File: src/rtl/fifo_rd_unpack_if.sv
// Bundle of the FIFO read port and the narrow valid/ready beat stream around
// fifo_rd_unpack. The master side is the unpacker; the slave side is FIFO + sink.
interface fifo_rd_unpack_if #(
    parameter int IN_WIDTH  = 32,
    parameter int OUT_WIDTH = 8,
    parameter int CNT_W     = 2
);
    logic                 fifo_empty_i;
    logic [IN_WIDTH-1:0]  fifo_dat_i;
    logic                 fifo_pop_o;
    logic                 vld_o;
    logic                 rdy_i;
    logic [OUT_WIDTH-1:0] dat_o;
    logic                 last_o;
    logic [CNT_W-1:0]     beat_cnt_o;
    logic                 busy_o;

    modport master (
        input  fifo_empty_i, fifo_dat_i, rdy_i,
        output fifo_pop_o, vld_o, dat_o, last_o, beat_cnt_o, busy_o
    );

    modport slave (
        output fifo_empty_i, fifo_dat_i, rdy_i,
        input  fifo_pop_o, vld_o, dat_o, last_o, beat_cnt_o, busy_o
    );
endinterface

File: src/rtl/fifo_rd_unpack.sv
// Pops wide words from a first-word-fall-through FIFO and streams each one out
// as RATIO narrow beats, back-to-back across words while the FIFO has data.
module fifo_rd_unpack #(
    parameter int IN_WIDTH  = 32,
    parameter int OUT_WIDTH = 8,
    parameter int RATIO     = IN_WIDTH / OUT_WIDTH,
    parameter int CNT_W     = (RATIO > 1) ? $clog2(RATIO) : 1,
    parameter bit LSB_FIRST = 1'b1
) (
    input  logic               clk_i,
    input  logic               rst_i,
    input  logic               flush_i,
    fifo_rd_unpack_if.master   bus
);

    generate
        if ((IN_WIDTH % OUT_WIDTH) != 0 || RATIO * OUT_WIDTH != IN_WIDTH || RATIO < 1) begin : g_bad_cfg
            $error("fifo_rd_unpack: IN_WIDTH must be a whole multiple of OUT_WIDTH");
        end
    endgenerate

    localparam logic [CNT_W-1:0] LAST_CNT = CNT_W'(RATIO - 1);

    typedef enum logic {IDLE, SEND} state_t;

    state_t              state;
    logic [IN_WIDTH-1:0] sh;
    logic [IN_WIDTH-1:0] sh_shift;
    logic [CNT_W-1:0]    beat_cnt;
    logic                vld;
    logic                last;
    logic                hs;
    logic                load;

    assign vld  = (state == SEND);
    assign last = vld & (beat_cnt == LAST_CNT);
    assign hs   = vld & bus.rdy_i;

    // A new word is taken either from IDLE or on the final handshake of the
    // current word, which is what keeps the beat stream free of bubbles.
    assign load = ~flush_i & ~bus.fifo_empty_i & ((state == IDLE) | (hs & last));

    generate
        if (RATIO > 1) begin : g_shift
            if (LSB_FIRST) begin : g_lsb
                assign sh_shift = {OUT_WIDTH'(0), sh[IN_WIDTH-1:OUT_WIDTH]};
            end else begin : g_msb
                assign sh_shift = {sh[IN_WIDTH-OUT_WIDTH-1:0], OUT_WIDTH'(0)};
            end
        end else begin : g_noshift
            assign sh_shift = sh;
        end

        if (LSB_FIRST) begin : g_dat_lsb
            assign bus.dat_o = sh[OUT_WIDTH-1:0];
        end else begin : g_dat_msb
            assign bus.dat_o = sh[IN_WIDTH-1 -: OUT_WIDTH];
        end
    endgenerate

    always_ff @(posedge clk_i) begin
        if (rst_i) begin
            state    <= IDLE;
            sh       <= '0;
            beat_cnt <= '0;
        end else if (flush_i) begin
            // The beat shown this cycle may still be accepted; the rest is dropped.
            state    <= IDLE;
            beat_cnt <= '0;
        end else begin
            case (state)
                IDLE: begin
                    if (load) begin
                        state    <= SEND;
                        sh       <= bus.fifo_dat_i;
                        beat_cnt <= '0;
                    end
                end
                SEND: begin
                    if (hs) begin
                        if (last) begin
                            beat_cnt <= '0;
                            if (load) sh    <= bus.fifo_dat_i;
                            else      state <= IDLE;
                        end else begin
                            beat_cnt <= beat_cnt + CNT_W'(1);
                            sh       <= sh_shift;
                        end
                    end
                end
                default: begin
                    state    <= IDLE;
                    beat_cnt <= '0;
                end
            endcase
        end
    end

    assign bus.fifo_pop_o = load & ~rst_i;
    assign bus.vld_o      = vld;
    assign bus.busy_o     = vld;
    assign bus.last_o     = last;
    assign bus.beat_cnt_o = beat_cnt;

endmodule

File: src/flat_wrapper.sv
// flat-port wrapper written by rule: the top's interface ports become plain ports
module fifo_rd_unpack_flat 
#(
    parameter int IN_WIDTH  = 32,
    parameter int OUT_WIDTH = 8,
    parameter int RATIO     = IN_WIDTH / OUT_WIDTH,
    parameter int CNT_W     = (RATIO > 1) ? $clog2(RATIO) : 1,
    parameter bit LSB_FIRST = 1'b1
)
  (clk_i, rst_i, flush_i, bus_fifo_empty_i, bus_fifo_dat_i, bus_rdy_i, bus_fifo_pop_o, bus_vld_o, bus_dat_o, bus_last_o, bus_beat_cnt_o, bus_busy_o);
  fifo_rd_unpack_if #(.IN_WIDTH(IN_WIDTH), .OUT_WIDTH(OUT_WIDTH), .CNT_W(CNT_W)) bus_i ();
  input  logic clk_i;
  input  logic rst_i;
  input  logic flush_i;
  input wire logic [$bits(bus_i.fifo_empty_i)-1:0] bus_fifo_empty_i;
  input wire logic [$bits(bus_i.fifo_dat_i)-1:0] bus_fifo_dat_i;
  input wire logic [$bits(bus_i.rdy_i)-1:0] bus_rdy_i;
  output wire logic [$bits(bus_i.fifo_pop_o)-1:0] bus_fifo_pop_o;
  output wire logic [$bits(bus_i.vld_o)-1:0] bus_vld_o;
  output wire logic [$bits(bus_i.dat_o)-1:0] bus_dat_o;
  output wire logic [$bits(bus_i.last_o)-1:0] bus_last_o;
  output wire logic [$bits(bus_i.beat_cnt_o)-1:0] bus_beat_cnt_o;
  output wire logic [$bits(bus_i.busy_o)-1:0] bus_busy_o;
  assign bus_i.fifo_empty_i = bus_fifo_empty_i;
  assign bus_i.fifo_dat_i = bus_fifo_dat_i;
  assign bus_i.rdy_i = bus_rdy_i;
  assign bus_fifo_pop_o = bus_i.fifo_pop_o;
  assign bus_vld_o = bus_i.vld_o;
  assign bus_dat_o = bus_i.dat_o;
  assign bus_last_o = bus_i.last_o;
  assign bus_beat_cnt_o = bus_i.beat_cnt_o;
  assign bus_busy_o = bus_i.busy_o;
  fifo_rd_unpack #(.IN_WIDTH(IN_WIDTH), .OUT_WIDTH(OUT_WIDTH), .RATIO(RATIO), .CNT_W(CNT_W), .LSB_FIRST(LSB_FIRST)) u_core (.clk_i(clk_i), .rst_i(rst_i), .flush_i(flush_i), .bus(bus_i));
endmodule
File: config.mk
export PLATFORM = ihp-sg13g2
export DESIGN_NAME = fifo_rd_unpack_flat
export DESIGN_NICKNAME = d
export VERILOG_FILES = /design/src/rtl/fifo_rd_unpack_if.sv /design/src/rtl/fifo_rd_unpack.sv /design/src/flat_wrapper.sv
export SDC_FILE = /design/constraint.sdc
export NUM_CORES = 1
export LEC_CHECK = 0
export BUFFER_PORTS_ARGS = -buffer_cell sg13g2_buf_4
export CORE_ASPECT_RATIO = 0.6
export CORE_UTILIZATION = 40
export CTS_CLUSTER_SIZE = 6
export DETAILED_ROUTE_END_ITERATION = 6
export GPL_ROUTABILITY_DRIVEN = 0
export MAX_ROUTING_LAYER = Metal4
export PLACE_DENSITY = 0.65
export SYNTH_ARGS = -nofsm -noshare
export SYNTH_HDL_FRONTEND = slang
export SYNTH_SLANG_ARGS = --single-unit
File: constraint.sdc
create_clock -name clk_i -period 1.1 [get_ports clk_i]
set_input_delay 0 -clock clk_i [delete_from_list [all_inputs] [get_ports clk_i]]
set_output_delay 0 -clock clk_i [all_outputs]
set_load 0.02 [all_outputs]
File: ihp-sg13g2_excerpts/config.mk
# Some lines of ihp-sg13g2/config.mk
# A value set with ?= is a default, which the design's own settings replace.
export DONT_USE_CELLS += \
sg13g2_lgcp_1 \
sg13g2_sighold \
sg13g2_slgcp_1 \
sg13g2_dfrbp_2
export CORE_MARGIN ?= 17.5
export PLACE_DENSITY ?= 0.65
export MIN_ROUTING_LAYER    ?= Metal2
export MAX_ROUTING_LAYER    ?= Metal5
File: ihp-sg13g2_excerpts/tech.lef
# Some lines of ihp-sg13g2/lef/sg13g2_tech.lef
LAYER Metal1
  TYPE ROUTING ;
  DIRECTION HORIZONTAL ;
  PITCH 0.42 ;
  WIDTH 0.16 ;
END Metal1
LAYER Metal2
  TYPE ROUTING ;
  DIRECTION VERTICAL ;
  PITCH 0.48 ;
  WIDTH 0.20 ;
END Metal2
LAYER Metal3
  TYPE ROUTING ;
  DIRECTION HORIZONTAL ;
  PITCH 0.42 ;
  WIDTH 0.20 ;
END Metal3
LAYER Metal4
  TYPE ROUTING ;
  DIRECTION VERTICAL ;
  PITCH 0.48 ;
  WIDTH 0.20 ;
END Metal4
LAYER Metal5
  TYPE ROUTING ;
  DIRECTION HORIZONTAL ;
  PITCH 0.42 ;
  WIDTH 0.20 ;
END Metal5
# Some lines of ihp-sg13g2/lef/sg13g2_stdcell.lef
SITE CoreSite
  CLASS CORE ;
  SIZE 0.48 BY 3.78 ;
END CoreSite
File: ihp-sg13g2_excerpts/setRC.tcl
# Some lines of ihp-sg13g2/setRC.tcl
# kohm/um and pF/um, for estimates until the routed wires are extracted.
set_layer_rc -layer Metal2 -resistance 2.53519E-03 -capacitance 1.69121E-04
set_layer_rc -layer Metal3 -resistance 1.54329E-03 -capacitance 1.82832E-04
set_layer_rc -layer Metal4 -resistance 6.31424E-04 -capacitance 1.66454E-04
set_layer_rc -layer Metal5 -resistance 6.84051E-04 -capacitance 8.57431E-05
set_wire_rc -signal -resistance 2.07259E-03 -capacitance 1.73072E-04
set_wire_rc -clock -resistance 2.48603E-03 -capacitance 1.44812E-04
File: ihp-sg13g2_excerpts/cells.lib
/* An excerpt, not the whole library; the values are those that the flow read. It holds, for a
   selection of cell families, the type with the most total area after synthesis of run 1. Some
   cells of the worst setup path after synthesis of run 1 are included. Some of that path's arcs
   have their delay table, in full. Where several tables fit an arc's edges, the slowest sets its
   delay; tables that set no delay on this path are left out. Everything else is left out. */
/* ihp-sg13g2/lib/sg13g2_stdcell_typ_1p20V_25C.lib */
library (sg13g2_stdcell_typ_1p20V_25C) {
  delay_model : table_lookup;
  capacitive_load_unit (1,pf);
  leakage_power_unit : "1pW";
  time_unit : "1ns";
  voltage_unit : "1V";
  nom_temperature : 25;
  nom_voltage : 1.2;
  operating_conditions (sg13g2_stdcell_typ_1p20V_25C) {
    process : 1;
    temperature : 25;
    voltage : 1.2;
  }
  lu_table_template (TIMING_DELAY_7x7ds1) {
    variable_1 : input_net_transition;
    variable_2 : total_output_net_capacitance;
  }
  cell (sg13g2_a221oi_1) {
    area : 14.5152;
    cell_leakage_power : 157.856;
    pin (Y) {
      direction : "output";
      function : "!((A1*A2)+(B1*B2)+C1)";
      timing () {
        related_pin : "A2";
        timing_sense : negative_unate;
        timing_type : combinational;
        when : "(A1 * B1 * !B2 * !C1)";
        cell_rise (TIMING_DELAY_7x7ds1) {
          index_1 ("0.0186, 0.0966, 0.174, 0.3294, 0.6408, 1.263, 2.5074");
          index_2 ("0.001, 0.0234, 0.039, 0.0648, 0.108, 0.18, 0.3");
          values ( \
            "0.118621, 0.318279, 0.455509, 0.682144, 1.06126, 1.69295, 2.74547", \
            "0.148888, 0.349803, 0.48724, 0.714417, 1.09371, 1.72585, 2.77782", \
            "0.16945, 0.373222, 0.510878, 0.738071, 1.11769, 1.74922, 2.80309", \
            "0.200227, 0.415539, 0.554807, 0.782205, 1.16219, 1.79458, 2.84683", \
            "0.241427, 0.486626, 0.633852, 0.867223, 1.24912, 1.88153, 2.93511", \
            "0.2868, 0.592015, 0.759565, 1.01333, 1.41199, 2.05194, 3.10514", \
            "0.339234, 0.742133, 0.949066, 1.24206, 1.68704, 2.36914, 3.44898" \
          );
        }
      }
    }
    pin (A1) {
      direction : "input";
      capacitance : 0.00296655;
    }
    pin (A2) {
      direction : "input";
      capacitance : 0.00300247;
    }
    pin (B1) {
      direction : "input";
      capacitance : 0.00292453;
    }
    pin (B2) {
      direction : "input";
      capacitance : 0.00302059;
    }
    pin (C1) {
      direction : "input";
      capacitance : 0.0028559;
    }
  }
  cell (sg13g2_dfrbpq_1) {
    area : 48.9888;
    cell_leakage_power : 510.516;
    pin (Q) {
      direction : "output";
      function : "IQ";
    }
    pin (CLK) {
      direction : "input";
      capacitance : 0.00276968;
    }
    pin (D) {
      direction : "input";
      capacitance : 0.00141962;
    }
    pin (RESET_B) {
      direction : "input";
      capacitance : 0.00508666;
    }
    ff (IQ,IQN) {
      clear : "RESET_B'";
      clocked_on : "CLK";
      next_state : "D";
    }
  }
  cell (sg13g2_inv_1) {
    area : 5.4432;
    cell_leakage_power : 63.0032;
    pin (Y) {
      direction : "output";
      function : "!(A)";
    }
    pin (A) {
      direction : "input";
      capacitance : 0.00286745;
    }
  }
  cell (sg13g2_nor2b_1) {
    area : 9.072;
    pin (Y) {
      direction : "output";
      function : "!(A+!B_N)";
      timing () {
        related_pin : "B_N";
        timing_sense : positive_unate;
        timing_type : combinational;
        cell_fall (TIMING_DELAY_7x7ds1) {
          index_1 ("0.0186, 0.0966, 0.174, 0.3294, 0.6408, 1.263, 2.5074");
          index_2 ("0.001, 0.0234, 0.039, 0.0648, 0.108, 0.18, 0.3");
          values ( \
            "0.0589287, 0.112919, 0.147915, 0.205441, 0.3015, 0.46138, 0.72774", \
            "0.0923238, 0.147495, 0.182569, 0.240117, 0.336242, 0.49602, 0.762228", \
            "0.113054, 0.169206, 0.204346, 0.261917, 0.358008, 0.517771, 0.78403", \
            "0.141796, 0.200574, 0.23575, 0.293502, 0.38953, 0.549345, 0.81555", \
            "0.180153, 0.243676, 0.279303, 0.336598, 0.432651, 0.592597, 0.858562", \
            "0.227179, 0.300972, 0.337455, 0.394904, 0.490573, 0.650177, 0.915576", \
            "0.280666, 0.371576, 0.412031, 0.471462, 0.567971, 0.728887, 0.994759" \
          );
        }
      }
    }
    pin (A) {
      direction : "input";
      capacitance : 0.00292348;
    }
    pin (B_N) {
      direction : "input";
      capacitance : 0.00226593;
    }
  }
  cell (sg13g2_or2_1) {
    area : 9.072;
    pin (X) {
      direction : "output";
      function : "(A+B)";
      timing () {
        related_pin : "B";
        timing_sense : positive_unate;
        timing_type : combinational;
        cell_fall (TIMING_DELAY_7x7ds1) {
          index_1 ("0.0186, 0.0966, 0.174, 0.3294, 0.6408, 1.263, 2.5074");
          index_2 ("0.001, 0.0234, 0.039, 0.0648, 0.108, 0.18, 0.3");
          values ( \
            "0.0860163, 0.150795, 0.186651, 0.244755, 0.340859, 0.500857, 0.767174", \
            "0.117977, 0.183621, 0.219802, 0.277703, 0.373874, 0.533891, 0.800031", \
            "0.140645, 0.207804, 0.244218, 0.302437, 0.398807, 0.558768, 0.825166", \
            "0.173712, 0.24389, 0.280525, 0.338969, 0.435678, 0.595908, 0.862273", \
            "0.219241, 0.296161, 0.333912, 0.39195, 0.488291, 0.648049, 0.914875", \
            "0.278542, 0.368128, 0.406942, 0.465618, 0.561354, 0.720658, 0.987016", \
            "0.355177, 0.464747, 0.507278, 0.568846, 0.667107, 0.827075, 1.09223" \
          );
        }
      }
    }
    pin (A) {
      direction : "input";
      capacitance : 0.00246875;
    }
    pin (B) {
      direction : "input";
      capacitance : 0.00229712;
    }
  }
}
-- Yosys cells after proc, flatten, opt, wreduce, memory -nomap -nowiden
Index checks and enable logic that the tools add are counted.
W data, S select, Z words.
- register bits after elaboration: 35
- bits in latches: 0
- memory bits (writable): 0
- memory bits (read-only): 0
- input port bits: 37
- word-level logic and storage cells: 33
- memories kept: 0
- add/subtract/negate cells: 1
- $mul: 0
- div/mod/pow operators: 0
- order comparisons: 0
- equal/unequal tests: 3
- shifts and indexed selects: 0
- mux-type cells: 12
- bitwise gates (word level): 11
- reduce and logical (&&, ||, !) cells: 3
- operator list (operator ; count):
    $mux W32 ; 3
    $pmux W32 S2 ; 1
    $and A1 B1 Y1 ; 6
    $mux W2 ; 3
    $not A1 Y1 ; 4
    $pmux W2 S2 ; 1
    $reduce_and A2 Y1 ; 2
    $mux W1 ; 3
    $add A2 B1 Y2 const B ; 1
    $eq A2 B2 Y1 const B ; 1
    $ne A2 B1 Y1 const B ; 1
    $ne A2 B2 Y1 const B ; 1
    $pmux W1 S2 ; 1
    $reduce_or A2 Y1 ; 1
    $or A1 B1 Y1 ; 1

-- Depth between registers and ports, before layout
Gate-level depths: netlist of run 1.
- depth after elaboration: 9
- mapped depth: 8
- mapped depth without buffers: 4

-- Worst setup path before layout of run 1
Ideal clock, no wire load.
- path type: reg-to-reg
- from: reg u_core.state (netlist: u_core.bus.busy_o)
- to: reg u_core.sh[22]
- library setup time: 0.138 ns
- data arrival time: 0.960 ns
- path slack: 0.002 ns
- stages on the path, launching flop included: 9
- clock period less this slack: 1.098 ns
- cells stage by stage: dfrbpq_1 -> buf_4 -> nor2b_1 -> or2_1 -> buf_4 -> or2_1 -> buf_4 -> buf_8 -> a221oi_1
- longest elaborated chain between the ends: 8
- elaborated cells between the ends (all ways): 12
- those cells by class: eq/ne (1); mux (4); bitwise (6); reduce/logical (1)
- RTL lines (item ; line ; RTL):
    start, declared ; fifo_rd_unpack.sv:26 ; state_t state;
    start signal, assigned ; fifo_rd_unpack.sv:63 ; state <= IDLE;
    start signal, assigned ; fifo_rd_unpack.sv:68 ; state <= IDLE;
    start signal, assigned ; fifo_rd_unpack.sv:74 ; state <= SEND;
    $and A1 B1 Y1, on equally long branches ; fifo_rd_unpack.sv:37, fifo_rd_unpack.sv:36 ;
    $and A1 B1 Y1 ; fifo_rd_unpack.sv:41 ; assign load = ~flush_i & ~bus.fifo_empty_i & ((state == IDLE) | (hs & last));
    $or A1 B1 Y1 ; fifo_rd_unpack.sv:41 ;
    $and A1 B1 Y1 ; fifo_rd_unpack.sv:41 ;
    $mux W32 ; - ;
    $mux W32 ; fifo_rd_unpack.sv:81 ; if (last) begin
    $mux W32 ; fifo_rd_unpack.sv:80 ; if (hs) begin
    $pmux W32 S2 ; fifo_rd_unpack.sv:71 ; case (state)
    end signal, assigned ; fifo_rd_unpack.sv:75 ; sh <= bus.fifo_dat_i;
    end signal, assigned ; fifo_rd_unpack.sv:83 ; if (load) sh <= bus.fifo_dat_i;
    end signal, assigned ; fifo_rd_unpack.sv:87 ; sh <= sh_shift;
    end, declared ; fifo_rd_unpack.sv:27 ; logic [IN_WIDTH-1:0] sh;
Several ways; a longest one is shown, not always the timed one. The select of a mux whose other input is x is not followed.
A chain may end at the register's enable or synchronous reset.

-- Worst setup path in the final report of run 1
- from: reg u_core.beat_cnt[1] (netlist: u_core.bus.beat_cnt_o[1])
- to: out bus_fifo_pop_o
- longest elaborated chain between the ends: 6
- RTL lines (item ; line ; RTL):
    start, declared ; fifo_rd_unpack.sv:29 ; logic [CNT_W-1:0] beat_cnt;
    start signal, assigned ; fifo_rd_unpack.sv:86 ; beat_cnt <= beat_cnt + CNT_W'(1);
    $eq A2 B2 Y1 ; fifo_rd_unpack.sv:36 ; assign last = vld & (beat_cnt == LAST_CNT);
    $and A1 B1 Y1 ; fifo_rd_unpack.sv:36 ;
    $and A1 B1 Y1 ; fifo_rd_unpack.sv:41 ;
    $or A1 B1 Y1 ; fifo_rd_unpack.sv:41 ;
    $and A1 B1 Y1 ; fifo_rd_unpack.sv:41 ;
    $and A1 B1 Y1 ; fifo_rd_unpack.sv:99 ; assign bus.fifo_pop_o = load & ~rst_i;
    end, declared ; flat_wrapper.sv:18 ; output wire logic [$bits(bus_i.fifo_pop_o)-1:0] bus_fifo_pop_o;
Every way passes these cells.

-- Cells and area after synthesis of run 1, for the excerpt's cell types
- cells by type (cell ; count ; total area (um^2)):
    dfrbpq_1 ; 35 ; 1714.6
    a221oi_1 ; 24 ; 348.4
    inv_1 ; 38 ; 206.8
    or2_1 ; 3 ; 27.2
    nor2b_1 ; 1 ; 9.1
    other types (17) ; 126 ; 1172.1
    total ; 227 ; 3478.2

-- Worst setup path after synthesis of run 1, arc by arc
Ideal clock, no wire load.
- path type: reg-to-reg
- clock arrival at the launching flip-flop: 0.0000 ns
- arc by arc (cell ; timing arc ; transitions ; input slew (ns) ; load (pF) ; arc delay (ns) ; arrival at the output (ns)):
    dfrbpq_1 ; CLK to Q ; rise to fall ; 0.0000 ; 0.0258 ; 0.2054 ; 0.2054
    buf_4 ; A to X ; fall to fall ; 0.0858 ; 0.0214 ; 0.1090 ; 0.3144
    nor2b_1 ; B_N to Y ; fall to fall ; 0.0332 ; 0.0055 ; 0.0762 ; 0.3905
    or2_1 ; B to X ; fall to fall ; 0.0316 ; 0.0036 ; 0.0987 ; 0.4892
    buf_4 ; A to X ; fall to fall ; 0.0298 ; 0.0165 ; 0.0786 ; 0.5678
    or2_1 ; B to X ; fall to fall ; 0.0280 ; 0.0036 ; 0.0972 ; 0.6650
    buf_4 ; A to X ; fall to fall ; 0.0300 ; 0.0287 ; 0.0872 ; 0.7522
    buf_8 ; A to X ; fall to fall ; 0.0368 ; 0.0295 ; 0.0818 ; 0.8340
    a221oi_1 ; A2 to Y ; fall to rise ; 0.0272 ; 0.0014 ; 0.1256 ; 0.9596
- data arrival time: 0.9596 ns
- data required time: 0.9618 ns
- path slack: 0.0022 ns

==> out/metrics.cfg, run 1 <==
[status]
status = finished clean

[clock_tree]
htreeDepth = 3
clockRootBuffer = buf_4
clock_sinks = 35
path_clk_slew_ns = 0.04
cts_tree = done
numCtsBuffers = 9
clk_path_buf_depth = 2
clock_latency_ns = 0.22

[placed_design]
hpwl_um = 5490
pre_cts_slack_ns = 0.0288
io_buffers = 50

[power]
ir_worst_vdd_v = 0.00661
p_per_area_mw_per_mm2 = 534
finalPower_mw = 2.89
cellLeakagePower_nw = 212

[job]
cap_violations = 0

[setup_path]
cp-startpoint = u_core.bus.beat_cnt_o[1]$_SDFFE_PP0P_
path_class = flop to output pin
r2r-start = u_core.bus.beat_cnt_o[1]$_SDFFE_PP0P_
crit_required_ns = 1.10
critPathArrivalTime_ns = 1.10
start_kind = flop
crit_path_end_kind = output pin
worst-path-max-fanout = 5

[floorplan]
fp.dieW_um = 155
start_util_pct = 42.6
n_tap_cell = 0
num_io_pins = 51
num_rows = 18
die_y_um = 107
fp.coreArea_mm2 = 0.00816
die-area_mm2 = 0.0167

[synthesis]
yosys_warnings = 1
netlist_area_mm2 = 0.00348
ys_types = 22
synth_area_leader_cell = dfrbpq_1
netlist_top_cells_area = dfrbpq_1 49%, a221oi_1 10%, inv_1 5.9%
synth.avg_cell_area_um2 = 15.3
syn_inst = 227
ys.flop_type = dfrbpq_1
synth-seq-cells = 35
yosysTopAreaCellShare_pct = 49.3
ys_seq_area_share_pct = 49.3

[routing]
drt_iter0_drc = 94
routed_wl_um = 7810
drcViolationCount = 0
wl_per_cell_um = 20.9
vias = 1932
first_pass_iters = 4
routed_via_density = 5.17
ant_nets = 0

[layout]
area_growth_pct = 55.6
drive_gt1_share_pct = 23.3
layout.nets = 408
multi_input_area_mm2 = 0.00129
fin_util_pct = 66.3
n_antenna_cell = 0
regArea_mm2 = 0.00172
fillers = 427

[timing]
setup_viol = 0
fin_tns_setup_ns = 0
rsz0062_at_grt = yes
hold_violations = 0
slew_headroom_pct = 93.0
drv_fanout = 0
finalWorstSetupSlack_ns = 0.000938
period_needed_ns = 1.10
whs_ns = 0.00758
fmax_mhz = 910
min_period_over_period_pct = 99.9
worst_pin_slew_ns = 0.176
clock_skew_ns = 0.00576
slew_viol_final = 0

[global_route]
antenna_found_initial = 0
grt_overflow = 0
grt_usage_pct = 9.27
grt_pass1_vias = 2103
grt_pass1_wl_um = 12300
grt_max_degree = 9

[hold_path]
hold_path.class = input port to flop
min-delay-start = bus_fifo_empty_i

[cell families after synthesis]
family,Yosys count,synth area share [%]
and+or+nand+nor,67,17.9
buffers and inverters,67,13.7
DFF,35,49.3
AOI/OAI and AO/OA,57,18.9
other,1,0.209
[synthesized netlist by cell type (2+ instances only)]
cell	count
and3_1	15
inv_1	38
buf_2	2
a21oi_2	2
a21oi_1	12
buf_4	3
nor3_1	15
a221oi_1	24
nand4_1	2
or2_1	3
buf_8	2
dfrbpq_1	35
nor2_1	3
o21ai_1	19
nand2_1	24
buf_1	22
[cell type report]
| class | instances | area share [%] |
|---|---|---|
| multi-input cells | 124 | 23.8 |
| clock buffers | 9 | 2.41 |
| clock inverters | 5 | 0.503 |
| tie cells | 35 | 4.69 |
| repair buffers | 128 | 33.0 |
| flip-flops and latches | 35 | 31.8 |
| inverters | 38 | 3.82 |
[registers in the layout, summed over array words and instances (netlist names)]
signal and cells:
u_core.bus.beat_cnt_o 2, u_core.sh 32, u_core.bus.busy_o 1
[where the power goes]
part           switching [mW]  internal, mW  total [mW]
registers              0.0251          1.81        1.84
clock network           0.313         0.313       0.627
logic                   0.177         0.250       0.426
total                   0.515          2.38        2.89
[worst paths after layout]
path                                        to  slack, ns  cells after the start
hold / removal    u_core.bus.busy_o$_SDFF_PP0_      0.008                      4
setup reg to reg    u_core.sh[21]$_SDFFE_PP0P_       0.03                      6
hold reg to reg     u_core.sh[15]$_SDFFE_PP0P_       0.31                      2
setup / recovery                bus_fifo_pop_o     0.0009                      6
[repair_timing]
| action | CTS | global route |
|---|---|---|
| endpoints found under the hold margin | 34 | 0 |
| hold buffers | 34 | 0 |
| gates resized for setup | 2 | 23 |
| setup buffers | 10 | 8 |
| endpoints found under the setup margin | 2 | 30 |
| pin swaps | 2 | 6 |
[worst max-delay path, stage by stage, from the launching register on]
cell and delay (ns):
dfrbpq_2 0.21, nand3_1 0.14, a21oi_2 0.16, buf_8 0.12, buf_8 0.07, and2_1 0.10
buf_8 0.08
[metrics by stage]
stage	area, um2	std cells
after floorplan	3720	261
after global placement	4460	311
after detailed placement	4460	311
after CTS	5250	369
after global routing	5410	374
final	5410	374
[cell usage in the layout (no fill, tap or decap)]
cell and count:
a21oi_1 11, buf_8 9, tiehi 35, a221oi_1 24, nand3_1 1, and3_1 15, nand3b_1 1, or2_2 2
dfrbpq_2 2, nand4_1 2, dfrbpq_1 33, buf_1 24, inv_1 43, buf_2 8, or2_1 1, o21ai_1 19
nand2_2 1, nor2b_1 1, dlygate4sd3_1 34, buf_4 62, nor3_1 15, nor2_1 3, and2_1 1, nand2_1 24
a21oi_2 3
[layer usage]
| metal | vias to the layer above | routed length, um | track usage [%] |
|---|---|---|---|
| Metal3 | 36 | 3590 | 11.0 |
| Metal4 | 0 | 209 | 0 |
| Metal1 | 1051 | - | - |
| Metal5 | - | 0 | - |
| Metal2 | 845 | 4010 | 16.1 |
Power figures use the tool's default switching activity.
==> run 2, diff against run 1 <==
CELL_PAD_IN_SITES_DETAIL_PLACEMENT = 0   (was unset)
CELL_PAD_IN_SITES_GLOBAL_PLACEMENT = 1   (was unset)
PLACE_DENSITY = 0.8   (was 0.65)
SETUP_SLACK_MARGIN = 0.3   (was unset)
==> out/metrics.cfg, run 2 (synthesis results as in run 1) <==
[clock_tree]
clock_latency_ns = 0.23  ; about the same
clock_sinks = 35  ; unchanged
clk_path_buf_depth = 2  ; unchanged
clockRootBuffer = buf_4
cts_tree = done
htreeDepth = 3  ; unchanged
numCtsBuffers = 9  ; unchanged
path_clk_slew_ns = 0.05  ; about the same

[floorplan]
fp.dieW_um = 155  ; unchanged
n_tap_cell = 0  ; unchanged
die-area_mm2 = 0.0167  ; unchanged
num_io_pins = 51  ; unchanged
start_util_pct = 42.6  ; unchanged
die_y_um = 107  ; unchanged
fp.coreArea_mm2 = 0.00816  ; unchanged
num_rows = 18  ; unchanged

[timing]
fmax_mhz = 878  ; -3.5%
min_period_over_period_pct = 104  ; +3.7 points
clock_skew_ns = 0.00707  ; +0.00131 ns
slew_viol_final = 0  ; unchanged
hold_violations = 0  ; unchanged
worst_pin_slew_ns = 0.175  ; -0.00113 ns
finalWorstSetupSlack_ns = -0.0392  ; -0.0402 ns
rsz0062_at_grt = yes
period_needed_ns = 1.14  ; +0.0402 ns
slew_headroom_pct = 93.0  ; about the same
drv_fanout = 0  ; unchanged
whs_ns = 0.0422  ; +0.0347 ns
setup_viol = 2  ; +2

[routing]
ant_nets = 0  ; unchanged
wl_metal2_um = 4380  ; +9.0%
highest_layer = Metal4
drt_iter0_drc = 137  ; +46%
wl_metal3_um = 3660  ; +2.1%
wl_per_cell_um = 21.0  ; +0.55%
routed_via_density = 4.99  ; -3.3%
first_pass_iters = 4  ; unchanged
vias = 1953  ; +1.1%
dr_wl_metal4_um = 171  ; -18%
routed_wl_um = 8210  ; +5.1%
drcViolationCount = 0  ; unchanged

[setup_path]
r2r-start = u_core.bus.beat_cnt_o[0]$_SDFFE_PP0P_
worst-path-max-fanout = 2  ; -3
crit_required_ns = 1.22  ; +0.12 ns
start_kind = flop
worstRegToRegCells = 12  ; +6
path_class = flop to flop
critPathArrivalTime_ns = 1.26  ; +0.16 ns
crit_path_end_kind = flop
cp-startpoint = u_core.bus.beat_cnt_o[0]$_SDFFE_PP0P_

[layout]
largest_register = u_core.sh
final_common_cell = buf_4
drive_gt1_share_pct = 27.9  ; +4.6 points
layout.nets = 423  ; +3.7%
n_antenna_cell = 0  ; unchanged
fillers = 376  ; -12%
area_growth_pct = 65.4
layout_common_cells = 60 x buf_4, 43 x inv_1, 35 x dlygate4sd3_1, 35 x tiehi, 32 x dfrbpq_1
largest_reg_flops = 32  ; unchanged

[global_route]
grt_overflow = 0  ; unchanged
grt_pass1_wl_um = 12800  ; +3.9%
grt_max_degree = 9  ; unchanged
grt_usage_pct = 9.70  ; +0.44 points
grt_pass1_vias = 2152  ; +2.3%
antenna_found_initial = 0  ; unchanged

[power]
ir_worst_vdd_v = 0.00731  ; +11%
finalPower_mw = 2.96  ; +2.3%
cellLeakagePower_nw = 203  ; -4.2%
p_per_area_mw_per_mm2 = 514  ; -3.8%

[hold_path]
whs_path_depth = 4  ; unchanged
hold_path.class = input port to flop
min-delay-start = flush_i

[placed_design]
hpwl_um = 5730  ; +4.3%
io_buffers = 50  ; unchanged

[status]
status = finished with violations
violations = setup timing

[job]
cap_violations = 0  ; unchanged

## run 2: path summary, 6_finish.rpt
kind,endpoint,slack (ns)
hold / removal,u_core.bus.busy_o$_SDFF_PP0_,0.04
setup / recovery,u_core.bus.busy_o$_SDFF_PP0_,-0.04
hold reg to reg,u_core.sh[15]$_SDFFE_PP0P_,0.30
setup reg to reg,u_core.bus.busy_o$_SDFF_PP0_,-0.04
## run 2: stage by stage
step           setup TNS (ns)  worst slack [ns]  instance area, um2  utilization (%)  std cells
2_1_floorplan               0            0.0325                3740                -        261
5_1_grt                 -1.19           -0.0817                5750             70.4        391
6_report              -0.0473           -0.0392                5750             70.4        391
4_1_cts                     0            0.0313                5550             67.9        385
3_3_place_gp                0            0.0647                4410             54.0        311
3_5_place_dp                0            0.0383                4410             54.0        311
## run 2: area by class of cell
| type | count | area, um2 | share of cell area [%] |
|---|---|---|---|
| clock inverter | 5 | 27.2 | 0.473 |
| clock buffer | 11 | 145 | 2.52 |
| multi-input combinational | 124 | 1330 | 23.1 |
| inverter | 38 | 207 | 3.60 |
| sequential | 35 | 1720 | 29.9 |
| tie | 35 | 254 | 4.42 |
| timing repair buffer | 143 | 2070 | 36.0 |
## run 2: routing by layer
layer / vias up / GRT usage, %
Metal5: - / -
Metal4: 0 / 0
Metal3: 40 / 11.5
Metal2: 822 / 16.9
Metal1: 1091 / -
## run 2: power breakdown
part	switching (mW)	internal, mW	total [mW]
combinational	0.188	0.279	0.467
sequential	0.0274	1.81	1.84
clock	0.316	0.334	0.650
## run 2: repair_timing
item	4_1_cts	5_1_grt
hold buffers	35	0
setup buffers	23	6
hold endpoints to repair	35	0
resized for setup	40	23
pin swaps	14	33
setup endpoints to repair	34	38
## run 2: worst max-delay path, stage by stage, from the launching register on
cell and delay, ns:
dfrbpq_2 0.19, nand3_1 0.12, buf_1 0.10, buf_2 0.08, buf_1 0.06, buf_1 0.06
buf_1 0.06, buf_1 0.06, buf_1 0.06, buf_2 0.07, buf_2 0.08, a21oi_2 0.06
nor2_1 0.03
==> run 3, diff against run 2 <==
CORE_MARGIN = 20   (was unset)
PLACE_DENSITY = unset   (was 0.8)
PLACE_DENSITY_LB_ADDON = 0.1   (was unset)
==> out/metrics.cfg, run 3 (synthesis results as in run 1) <==
[status]
status = finished clean

[clock_tree]
clock_sinks = 35  ; unchanged
clk_path_buf_depth = 2  ; unchanged
cts_tree = done
htreeDepth = 3  ; unchanged
clock_latency_ns = 0.23  ; about the same
path_clk_slew_ns = 0.04  ; about the same
numCtsBuffers = 9  ; unchanged
clockRootBuffer = buf_4

[setup_path]
cp_cell_sequence = buf_1 > nand2_2 > a21oi_2 > or2_2 > buf_8 > a221oi_1
crit_required_ns = 1.19  ; -0.03 ns
cp-startpoint = u_core.bus.beat_cnt_o[0]$_SDFFE_PP0P_
r2r_slack_ns = 0.08  ; +0.12 ns
worst-path-buf-inv = 2  ; -7
path_class = flop to flop
r2r-start = u_core.bus.beat_cnt_o[0]$_SDFFE_PP0P_
start_kind = flop
slowest_delay_ns = 0.21  ; +0.02 ns
critPathArrivalTime_ns = 1.11  ; -0.15 ns
crit_family = simple AND/OR/NAND/NOR gates
crit_path_end_kind = flop
worst-path-max-fanout = 5  ; +3
slowest_stage = or2_2

[timing]
rsz0062_at_grt = yes
min_period_over_period_pct = 92.7  ; -11 points
hold_violations = 0  ; unchanged
fin_tns_setup_ns = 0  ; +0.0473 ns
drv_fanout = 0  ; unchanged
setup_viol = 0  ; -2
clock_skew_ns = 0.00498  ; -0.00209 ns
worst_pin_slew_ns = 0.192  ; +0.0174 ns
slew_headroom_pct = 92.3  ; -0.70 points
period_needed_ns = 1.02  ; -0.120 ns
slew_viol_final = 0  ; unchanged
fmax_mhz = 981  ; +12%

[layout]
fillers = 362  ; -3.7%
fin_area_mm2 = 0.00574  ; -0.25%
layout.nets = 418  ; -1.2%
largest_register = u_core.sh
layout_common_cells = 61 x buf_4, 43 x inv_1, 35 x tiehi, 34 x dlygate4sd3_1
drive_gt1_share_pct = 26.9  ; -0.93 points
regArea_mm2 = 0.00172  ; unchanged
area_growth_pct = 64.9
final_common_cell = buf_4
n_antenna_cell = 0  ; unchanged
multi_input_area_mm2 = 0.00134  ; +1.1%
largest_reg_flops = 32  ; unchanged

[global_route]
grt_pass1_vias = 2168  ; +0.74%
grt_usage_pct = 9.23  ; -0.47 points
grt_pass1_wl_um = 13500  ; +5.3%
gr-usage-metal4_pct = 0  ; unchanged
grt_overflow = 0  ; unchanged
use_metal2_pct = 17.0  ; +0.074 points
top_usage_layer = Metal2
grtUsagemetal3_pct = 10.3  ; -1.2 points
antenna_found_initial = 0  ; unchanged
grt_max_degree = 9  ; unchanged

[floorplan]
die-area_mm2 = 0.0180  ; +8.0%
fp.dieW_um = 160  ; +3.2%
n_tap_cell = 0  ; unchanged
start_util_pct = 42.6  ; unchanged
fp.coreArea_mm2 = 0.00816  ; unchanged
num_rows = 18  ; unchanged
num_io_pins = 51  ; unchanged
die_y_um = 112  ; +4.7%

[routing]
drt_iter0_drc = 101  ; -26%
ant_nets = 0  ; unchanged
wl_metal2_um = 4490  ; +2.5%
wl_metal3_um = 3640  ; -0.60%
drcViolationCount = 0  ; unchanged
wl_per_cell_um = 21.6  ; +2.9%
routed_via_density = 5.14  ; +3.0%
vias = 1985  ; +1.6%
routed_wl_um = 8340  ; +1.6%
dr_wl_metal4_um = 214  ; +25%
first_pass_iters = 4  ; unchanged

[placed_design]
io_buffers = 50  ; unchanged
hpwl_um = 5760  ; +0.60%
placed_area_mm2 = 0.00448  ; +1.5%

[job]
cap_violations = 0  ; unchanged

[hold_path]
min-delay-start = bus_fifo_empty_i
hold_path.class = input port to flop

[power]
p_per_area_mw_per_mm2 = 519  ; +0.89%
cellLeakagePower_nw = 207  ; +1.9%
finalPower_mw = 2.98  ; +0.64%
ir_worst_vdd_v = 0.00832  ; +14%

-- run 3: cell types whose count changed in the layout (fill, tap and decap cells not counted), sizes merged --
cell	previous run	this run
dlygate4sd3	35	34
buf	119	115
-- run 3: area by class of cell --
cell class | count | area share, %
tie | 35 | 4.43
sequential | 35 | 30.0
multi-input combinational | 124 | 23.4
clock buffer | 11 | 2.53
timing repair buffer | 138 | 35.5
inverter | 38 | 3.61
clock inverter | 5 | 0.474
-- run 3: tightest hold or removal path, delay by kind of cell --
| kind | cells | cell delay [ns] |
|---|---|---|
| buffers and inverters | 2 | 0.14 |
| AO/OA/AOI/OAI | 1 | 0.07 |
| AND/OR/NAND/NOR | 1 | 0.04 |
-- run 3: layer usage --
layer / part of all wire [%] / vias to the layer above
Metal5: 0 / -
Metal4: 2.6 / 0
Metal3: 44 / 28
Metal2: 54 / 885
Metal1: - / 1072
-- run 3: path summary, 6_finish.rpt --
| path | to | cells after the start |
|---|---|---|
| worst max-delay path | u_core.sh[23]$_SDFFE_PP0P_ | 6 |
| worst min-delay path | u_core.bus.busy_o$_SDFF_PP0_ | 4 |
| worst max register to register | u_core.sh[23]$_SDFFE_PP0P_ | 6 |
| worst min register to register | u_core.sh[4]$_SDFFE_PP0P_ | 2 |
-- run 3: what timing repair did --
item	in CTS	in global routing
pin swaps	23	6
resized for setup	33	17
setup endpoints to repair	34	35
hold endpoints to repair	34	0
setup buffers	22	3
hold buffers	34	0
-- run 3: per-stage QoR --
step,util [%],setup WS [ns],cells,hold WS (ns)
CTS,68.6,0.0874,383,0.0292
detailed placement,54.8,0.0398,311,0.167
global route,70.3,0.0119,386,0.0279
floorplan,-,0.0325,261,0.106
global placement,54.8,0.0509,311,0.162
finish,70.3,0.0807,386,0.0477
-- run 3: report_power, final --
part,internal [mW],switching [mW]
logic,0.287,0.194
clock network,0.334,0.323
registers,1.81,0.0259
total,2.43,0.542
